## config.mk

```make
export PLATFORM = asap7
export DESIGN_NAME = uart_rx
export DESIGN_NICKNAME = d
export VERILOG_FILES = /design/src/rtl/uart_rx.sv
export SDC_FILE = /design/constraint.sdc
export NUM_CORES = 1
export LEC_CHECK = 0
export BUFFER_PORTS_ARGS = -buffer_cell BUFx2_ASAP7_75t_R
export CORE_MARGIN = 1.2
export CORE_UTILIZATION = 45
export CORNER = TC
export CTS_CLUSTER_SIZE = 10
export DETAILED_ROUTE_END_ITERATION = 6
export HOLD_SLACK_MARGIN = 15.0
export PLACE_DENSITY = 0.64
export SYNTH_ARGS = -nofsm -noshare
export SYNTH_HDL_FRONTEND = slang
export SYNTH_SLANG_ARGS = --single-unit
```

## constraint.sdc

```tcl
# times in ps, capacitances in fF
create_clock -name uart_clk -period 515 [get_ports uart_clk]
set_input_delay 77.25 -clock uart_clk [delete_from_list [all_inputs] [get_ports uart_clk]]
set_output_delay 77.25 -clock uart_clk [all_outputs]
set_load 2 [all_outputs]
```

## src/rtl/uart_rx.sv

```systemverilog
// 8N1 serial receiver: 2-FF input synchronizer, mid-bit sampling FSM,
// registered parallel word with one-cycle done / framing-error strobes.
module uart_rx #(
  parameter int DATA_WIDTH   = 8,
  parameter int SYS_CLK_FREQ = 50_000_000,
  parameter int BPS          = 9_600
) (
  input  logic                  uart_clk,
  input  logic                  rst_n,
  input  logic                  rx_in,
  output logic [DATA_WIDTH-1:0] rx_out,
  output logic                  rx_done,
  output logic                  rx_frame_err
);

  localparam int CPB   = SYS_CLK_FREQ / BPS;
  localparam int HALF  = CPB / 2;
  localparam int CNT_W = ($clog2(CPB) > 13) ? $clog2(CPB) : 13;
  localparam int IDX_W = (DATA_WIDTH > 1) ? $clog2(DATA_WIDTH) : 1;

  typedef enum logic [2:0] {
    IDLE,
    START,
    DATA,
    STOP,
    WAIT_HIGH
  } state_t;

  state_t                  state_q, state_d;
  logic                    meta_q, meta_d;
  logic                    rx_s_q, rx_s_d;
  logic [CNT_W-1:0]        cnt_q, cnt_d;
  logic [IDX_W-1:0]        bit_idx_q, bit_idx_d;
  logic [DATA_WIDTH-1:0]   shift_q, shift_d;
  logic [DATA_WIDTH-1:0]   rx_out_q, rx_out_d;
  logic                    rx_done_q, rx_done_d;
  logic                    rx_frame_err_q, rx_frame_err_d;
  logic                    rx_s;

  assign rx_s = rx_s_q;

  always_comb begin
    state_d        = state_q;
    meta_d         = rx_in;
    rx_s_d         = meta_q;
    cnt_d          = cnt_q;
    bit_idx_d      = bit_idx_q;
    shift_d        = shift_q;
    rx_out_d       = rx_out_q;
    rx_done_d      = 1'b0;
    rx_frame_err_d = 1'b0;

    unique case (state_q)
      IDLE: begin
        if (!rx_s) begin
          state_d = START;
          cnt_d   = '0;
        end
      end

      START: begin
        if (cnt_q == CNT_W'(HALF - 1)) begin
          cnt_d = '0;
          if (!rx_s) begin
            state_d   = DATA;
            bit_idx_d = '0;
          end else begin
            state_d = IDLE;
          end
        end else begin
          cnt_d = cnt_q + CNT_W'(1);
        end
      end

      DATA: begin
        if (cnt_q == CNT_W'(CPB - 1)) begin
          cnt_d            = '0;
          shift_d[bit_idx_q] = rx_s;
          if (bit_idx_q == IDX_W'(DATA_WIDTH - 1)) begin
            bit_idx_d = '0;
            state_d   = STOP;
          end else begin
            bit_idx_d = bit_idx_q + IDX_W'(1);
          end
        end else begin
          cnt_d = cnt_q + CNT_W'(1);
        end
      end

      STOP: begin
        // Leaving at mid stop bit lets a back-to-back start edge be caught.
        if (cnt_q == CNT_W'(CPB - 1)) begin
          cnt_d = '0;
          if (rx_s) begin
            rx_out_d  = shift_q;
            rx_done_d = 1'b1;
            state_d   = IDLE;
          end else begin
            rx_frame_err_d = 1'b1;
            state_d        = WAIT_HIGH;
          end
        end else begin
          cnt_d = cnt_q + CNT_W'(1);
        end
      end

      WAIT_HIGH: begin
        if (rx_s) begin
          state_d = IDLE;
        end
      end

      default: state_d = IDLE;
    endcase
  end

  always_ff @(posedge uart_clk or negedge rst_n) begin
    if (!rst_n) begin
      state_q        <= IDLE;
      meta_q         <= 1'b1;
      rx_s_q         <= 1'b1;
      cnt_q          <= '0;
      bit_idx_q      <= '0;
      shift_q        <= '0;
      rx_out_q       <= '0;
      rx_done_q      <= 1'b0;
      rx_frame_err_q <= 1'b0;
    end else begin
      state_q        <= state_d;
      meta_q         <= meta_d;
      rx_s_q         <= rx_s_d;
      cnt_q          <= cnt_d;
      bit_idx_q      <= bit_idx_d;
      shift_q        <= shift_d;
      rx_out_q       <= rx_out_d;
      rx_done_q      <= rx_done_d;
      rx_frame_err_q <= rx_frame_err_d;
    end
  end

  assign rx_out       = rx_out_q;
  assign rx_done      = rx_done_q;
  assign rx_frame_err = rx_frame_err_q;

endmodule

```

==> results.yml, run 1 <==
logic_synthesis:
  synth_common_cells: "39 x DFFASRHQNx1, 33 x INVx1, 19 x OA21x2"
  async_reset_ff_share_pct: 100
  synth.distinct_cells: 29
  ys_seq_area_share_pct: 47.3
  avgSynthCellArea_sq_um: 0.142
  synth_top_area_cell: "DFFASRHQNx1"
  synth.top_cell.area_share_pct: 47.3
  synth_seq_cells: 39
  netlist_instances: 221
  synth-warning-count: 1
  netlist_area_sq_um: 31.3
  yosysMostFrequentCell: "DFFASRHQNx1"
  synth_top_flop_cell: "DFFASRHQNx1"
  ys_top_cells_by_area: "DFFASRHQNx1 47%, OA21x2 6.2%, AO21x1 5.0%, NAND2x1 5.0%, INVx1 4.6%"
worst_setup_path:
  r2r_start: "cnt_q[0]"
  arrival_ps: 381
  path_cells: "NOR3x1 > AND5x1 > AND3x2 > OAI21x1 > AND2x2 > AO32x1"
  cp-endpoint: "cnt_q[11]"
  cp_slowest_stage_delay_ps: 88
  path_delay_family: "simple AND/OR/NAND/NOR gates"
  crit_start: "cnt_q[0]"
  rrSetupSlack_ps: 187
  r2r-end: "cnt_q[11]"
  crit_type: "register to register"
  crit_fanout: 18
  start_kind: "register"
  path_buf_inv: 0
  end_kind: "register"
  critPathRequiredTime_ps: 568
  slowest_stage: "DFFASRHQNx1"
  crit_cells: 6
  r2r_cells: 6
layout:
  area_growth_pct: 13.9
  layout-drive-gt1-share_pct: 23.8
  nFillCells: 382
  regArea_sq_um: 14.8
  antenna_cells: 0
  final_nets: 275
  final_cells: 333
  multi_input_area_sq_um: 14.4
clock_tree:
  cts_max_level: 2
  cts_tree: "built"
  clk_latency_ps: 56
  clkTransAtPathRegs_ps: 42
  numCtsBuffers: 5
  cts_sinks: 39
  cts-root-buf: "BUFx2"
  ctsLongestPathBuffers: 2
run_status:
  outcome: "completed"
timing:
  fmax_ghz: 3.05
  drv_slew: 0
  skew_ps: 6.11
  fin_tns_setup_ps: 0
  setup_viol: 0
  min_period_over_period_pct: 63.7
  tightest_slew_ps: 176
  hold_ws_ps: 30.6
  slew_headroom_pct: 45.0
  hold_viol: 0
  min_period_ps: 328
  grt_setup_unrepaired: "false"
placed_design:
  hpwl_microns: 374
  dpl.cell_count: 324
  port_buffers: 12
  gp_congestion: 0.535
power_and_ir_drop:
  powerDensity_nw_per_um2: 2900
  ir_worst_vdd_mv: 1.12
  p_leak_nw: 27.2
grt:
  grt_remaining_overflow: 0
  first_global_vias: 1881
  grt.total_usage_pct: 5.84
  grt_max_degree: 40
  grt_pass1_wl_microns: 873
routing:
  viasPerCell: 6.41
  wl_per_cell_microns: 1.57
  drtIter0Drc: 43
  ant_nets: 0
  drt_wl_total_microns: 523
  firstDrtPassIters: 2
  drc: 0
  num_vias: 2134
run:
  drv_cap: 0
floorplanning:
  die_h_microns: 10.7
  die_w_microns: 10.7
  rows: 30
  io_pins: 13
  core_sq_um: 66.9
  die-area_sq_um: 115
  initial_utilization_pct: 46.8
hold_path:
  hold_path_class: "input pin to register"
[through the flow]
step	utilization (%)	total power, mW	worst slack [ps]	instance area [sq um]
6_report	53.3	0.103	187	35.6
5_1_grt	53.3	0.108	177	35.6
4_1_cts	53.3	0.105	189	35.6
3_5_place_dp	52.2	0.0582	195	34.9
3_3_place_gp	52.2	0.0582	198	34.9
2_1_floorplan	-	0.0562	215	33.0
[state kept, by name (all words and copies together), names as in the netlist]
signal and cells:
rx_out 8, cnt_q 13, state_q 3, bit_idx_q 3
meta_q 1, shift_q 8, rx_s 1, rx_done 1
rx_frame_err 1
[area by class of cell]
| cell class | count | area share, % |
|---|---|---|
| flip-flops and latches | 39 | 41.5 |
| multi-input cells | 141 | 40.3 |
| well taps | 60 | 4.91 |
| tie cells | 39 | 4.79 |
| inverters | 33 | 4.05 |
| repair buffers | 13 | 2.66 |
| clock buffers | 5 | 1.02 |
| clock inverters | 3 | 0.818 |
[worst min-delay path by stage]
stage / from / to / slack [ps] / cells after the start
3_5_place_dp: meta_q / rx_s / 47 / 1
6_report: rx_in / meta_q / 31 / 2
3_3_place_gp: meta_q / rx_s / 47 / 1
4_1_cts: rx_in / meta_q / 29 / 2
5_1_grt: rx_in / meta_q / 27 / 2
2_1_floorplan: meta_q / rx_s / 47 / 1
[worst register-to-register path, stage delays in order (launching register included)]
cell,delay [ps]
DFFASRHQNx1,88
NOR3x1,32
AND5x1,48
AND3x2,37
OAI21x1,44
AND2x2,47
AO32x1,31
[where the power goes]
group          total [mW]  internal, mW  switching [mW]
Combinational     0.00485      0.000555         0.00428
Clock              0.0470        0.0135          0.0336
Sequential         0.0515        0.0511        0.000405
[layout by cell type (no fill, tap or decap), types with 6 or more instances in the layout]
cell type / netlist / routed
DFFASRHQNx1: 39 / 39
TIEHIx1: 1 / 39
INVx1: 33 / 33
OA21x2: 19 / 19
NAND2x1: 18 / 18
AO21x1: 18 / 18
BUFx2: 5 / 18
AND2x2: 10 / 10
AND5x1: 9 / 9
NOR2x1: 9 / 9
OR3x1: 9 / 9
AND4x1: 8 / 8
OAI21x1: 6 / 6
[layer usage]
metal / wire (microns) / up-vias / GRT usage [%]
M3: 276 / 78 / 12.6
M4: 36 / 9 / 1.85
M7: 0 / - / 0
M2: 201 / 1219 / 12.4
M1: - / 828 / -
M5: 8 / 0 / 1.37
M6: 0 / 0 / 0
[kinds of logic after synthesis]
family	Yosys count	synth area share (%)
flops	39	47.3
buf+inv	40	6.71
other cells	1	0.140
xor+xnor	3	1.58
simple gates	84	26.5
compound gates	54	17.8
[timing repair]
item,CTS,global route
hold buffers,1,0
setup buffers,0,0
endpoints found under the hold margin,1,0
resized for setup,0,0
Power figures use the tool's default switching activity.
==> run 2, diff against run 1 <==
ABC_AREA = 1   (was default)
PLACE_DENSITY = 0.66   (was 0.64)
clock period = 295 ps   (was 515 ps; I/O delays follow)
==> results.yml, run 2 <==
run_status:
  outcome: "completed"
worst_setup_path:
  arrival_ps: 314
  critPathRequiredTime_ps: 335
  crit_type: "register to register"
  start_kind: "register"
  path_cells: "NOR2x1 > NAND2x1 > NOR2x1 > NAND2x1 > NOR2x1 > AND2x2 > NOR2x1"
  crit_fanout: 4
  r2r_cells: 7
  cp_common_cell: "NOR2x1"
  end_kind: "register"
  crit_start: "cnt_q[0]"
  slowest_stage: "DFFASRHQNx1"
  cp_slowest_stage_delay_ps: 83
  r2r_start: "cnt_q[0]"
floorplanning:
  core_sq_um: 75.6
  rows: 32
  io_pins: 13
  die_h_microns: 11.2
  die-area_sq_um: 126
  initial_utilization_pct: 46.5
  die_w_microns: 11.2
logic_synthesis:
  synth_seq_cells: 39
  synth-warning-count: 1
  ys_top_cells_by_area: "DFFASRHQNx1 42%, NOR2x1 13%, OAI21x1 10%, NAND2x1 9.5%, INVx1 5.0%"
  ys_seq_area_share_pct: 42.1
  netlist_area_sq_um: 35.1
  async_reset_ff_share_pct: 100
  synth_common_cells: "51 x NOR2x1, 40 x INVx1, 39 x DFFASRHQNx1"
  synth.top_cell.area_share_pct: 42.1
  synth_top_flop_cell: "DFFASRHQNx1"
  yosysMostFrequentCell: "NOR2x1"
  synth.distinct_cells: 26
  synth_top_area_cell: "DFFASRHQNx1"
  netlist_instances: 263
  avgSynthCellArea_sq_um: 0.134
timing:
  fin_tns_setup_ps: 0
  min_period_over_period_pct: 93.0
  min_period_ps: 274
  tightest_slew_ps: 172
  hold_viol: 0
  skew_ps: 5.38
  hold_ws_ps: 15.8
  slew_headroom_pct: 46.3
  setup_ws_ps: 20.6
  setup_viol: 0
  grt_setup_unrepaired: "false"
  drv_slew: 0
  fmax_ghz: 3.64
clock_tree:
  cts_max_level: 2
  ctsLongestPathBuffers: 2
  cts-root-buf: "BUFx2"
  clk_latency_ps: 54
  numCtsBuffers: 5
  cts_sinks: 39
  cts_tree: "built"
  clkTransAtPathRegs_ps: 36
  post-cts-setup-buffers: 0
  cts_resized: 0
routing:
  viasPerCell: 5.39
  wl_m2_microns: 225
  wl_per_cell_microns: 1.29
  wl_m3_microns: 245
  num_vias: 2165
  ant_nets: 0
  firstDrtPassIters: 3
  drc: 0
  drt_wl_total_microns: 518
  drtIter0Drc: 56
  dr.max_layer_used: "M5"
  dr_wl_m4_microns: 36
power_and_ir_drop:
  clkPwrFrac_pct: 43.1
  p_comb_share_pct: 5.7
  seq_power_share_pct: 51.2
  ir_worst_vdd_mv: 1.81
  p_int_mw: 0.114
  swShare_pct: 34.7
  p_leak_nw: 33.1
  p_sw_mw: 0.0608
  powerDensity_nw_per_um2: 4230
layout:
  nFillCells: 425
  multi_input_area_sq_um: 17.9
  antenna_cells: 0
  top_register: "cnt_q"
  final_nets: 340
  area_growth_pct: 17.9
  largest_register_ffs: 13
  fin_area_sq_um: 41.4
  regArea_sq_um: 14.8
  final_common_cell: "NOR2x1"
  layout-drive-gt1-share_pct: 22.2
  layout_common_cells: "51 x NOR2x1, 40 x INVx1, 39 x DFFASRHQNx1, 39 x TIEHIx1, 38 x NAND2x1"
grt:
  grt_max_degree: 40
  first_global_vias: 2049
  grt_remaining_overflow: 0
  grt.total_usage_pct: 5.58
  grt_pass1_wl_microns: 913
hold_path:
  hold_path_class: "input pin to async pin"
placed_design:
  gp_congestion: 0.569
  port_buffers: 12
  place_ws_ps: 23.0
  postPlaceCellArea_sq_um: 40.6
  hpwl_microns: 419
run:
  drv_cap: 0
[run 2: cell types whose count changed after synthesis, sizes merged, moves of 6 or more]
cell / change
OA21: -17
AO21: -13
NAND2: +21
AND5: -10
NOR2: +45
AND4: -6
OAI21: +25
OR3: -6
AND2: +8
INV: +9
[run 2: worst max-delay path, delay by kind of cell, from the launching register on]
kind | cells | cell delay, ps
flip-flops | 1 | 83
AND/OR/NAND/NOR | 7 | 176
[run 2: timing repair]
| item | CTS | global route |
|---|---|---|
| hold buffers | 2 | 1 |
| endpoints found under the hold margin | 1 | 1 |
| setup endpoints to repair | 0 | 0 |
[run 2: cell type report]
cell class                      instances  area share [%]
Tap cell                               64            4.51
Sequential cell                        39            35.7
Timing Repair Buffer                   33            6.45
Clock buffer                            6            1.06
Inverter                               42            4.51
Multi-Input combinational cell        177            43.3
Clock inverter                          2           0.352
Tie cell                               39            4.12
[run 2: cells by family (layout without fill, tap and decap cells)]
group / count (synthesis) / count (layout) / share of synthesized area, %
AO/OA/AOI/OAI: 41 / 41 / 13.2
XOR/XNOR: 5 / 5 / 2.28
buffers and inverters: 46 / 83 / 6.77
flip-flops: 39 / 39 / 42.1
other: 1 / 39 / 0.125
AND/OR/NAND/NOR: 131 / 131 / 35.6
[run 2: metal layers]
metal | vias to the layer above | global-route usage, %
M1 | 913 | -
M2 | 1183 | 13.5
M3 | 61 | 10.7
M4 | 8 | 1.77
M5 | 0 | 1.36
M6 | 0 | 0
M7 | - | 0
[run 2: power by group through the flow]
stage	logic [mW]	clock network [mW]	registers, mW
floorplan	0.00560	0	0.0930
global placement	0.00934	0	0.0930
detailed placement	0.00933	0	0.0930
CTS	0.00976	0.0771	0.0896
global route	0.0111	0.0825	0.0895
finish	0.00999	0.0755	0.0896
[run 2: through the flow]
step | cells | util, % | power, mW
floorplan | 301 | - | 0.0986
detailed placement | 391 | 53.7 | 0.102
finish | 402 | 54.8 | 0.175
global placement | 391 | 53.7 | 0.102
global route | 402 | 54.8 | 0.183
CTS | 401 | 54.7 | 0.176
[run 2: final timing paths]
kind | to | slack [ps]
hold reg to reg | rx_s | 45
setup reg to reg | cnt_q[12] | 21
hold / removal | cnt_q[8] | 16
min in group uart_clk | meta_q | 36
max in group asynchronous | rx_s | 205
setup / recovery | cnt_q[12] | 21
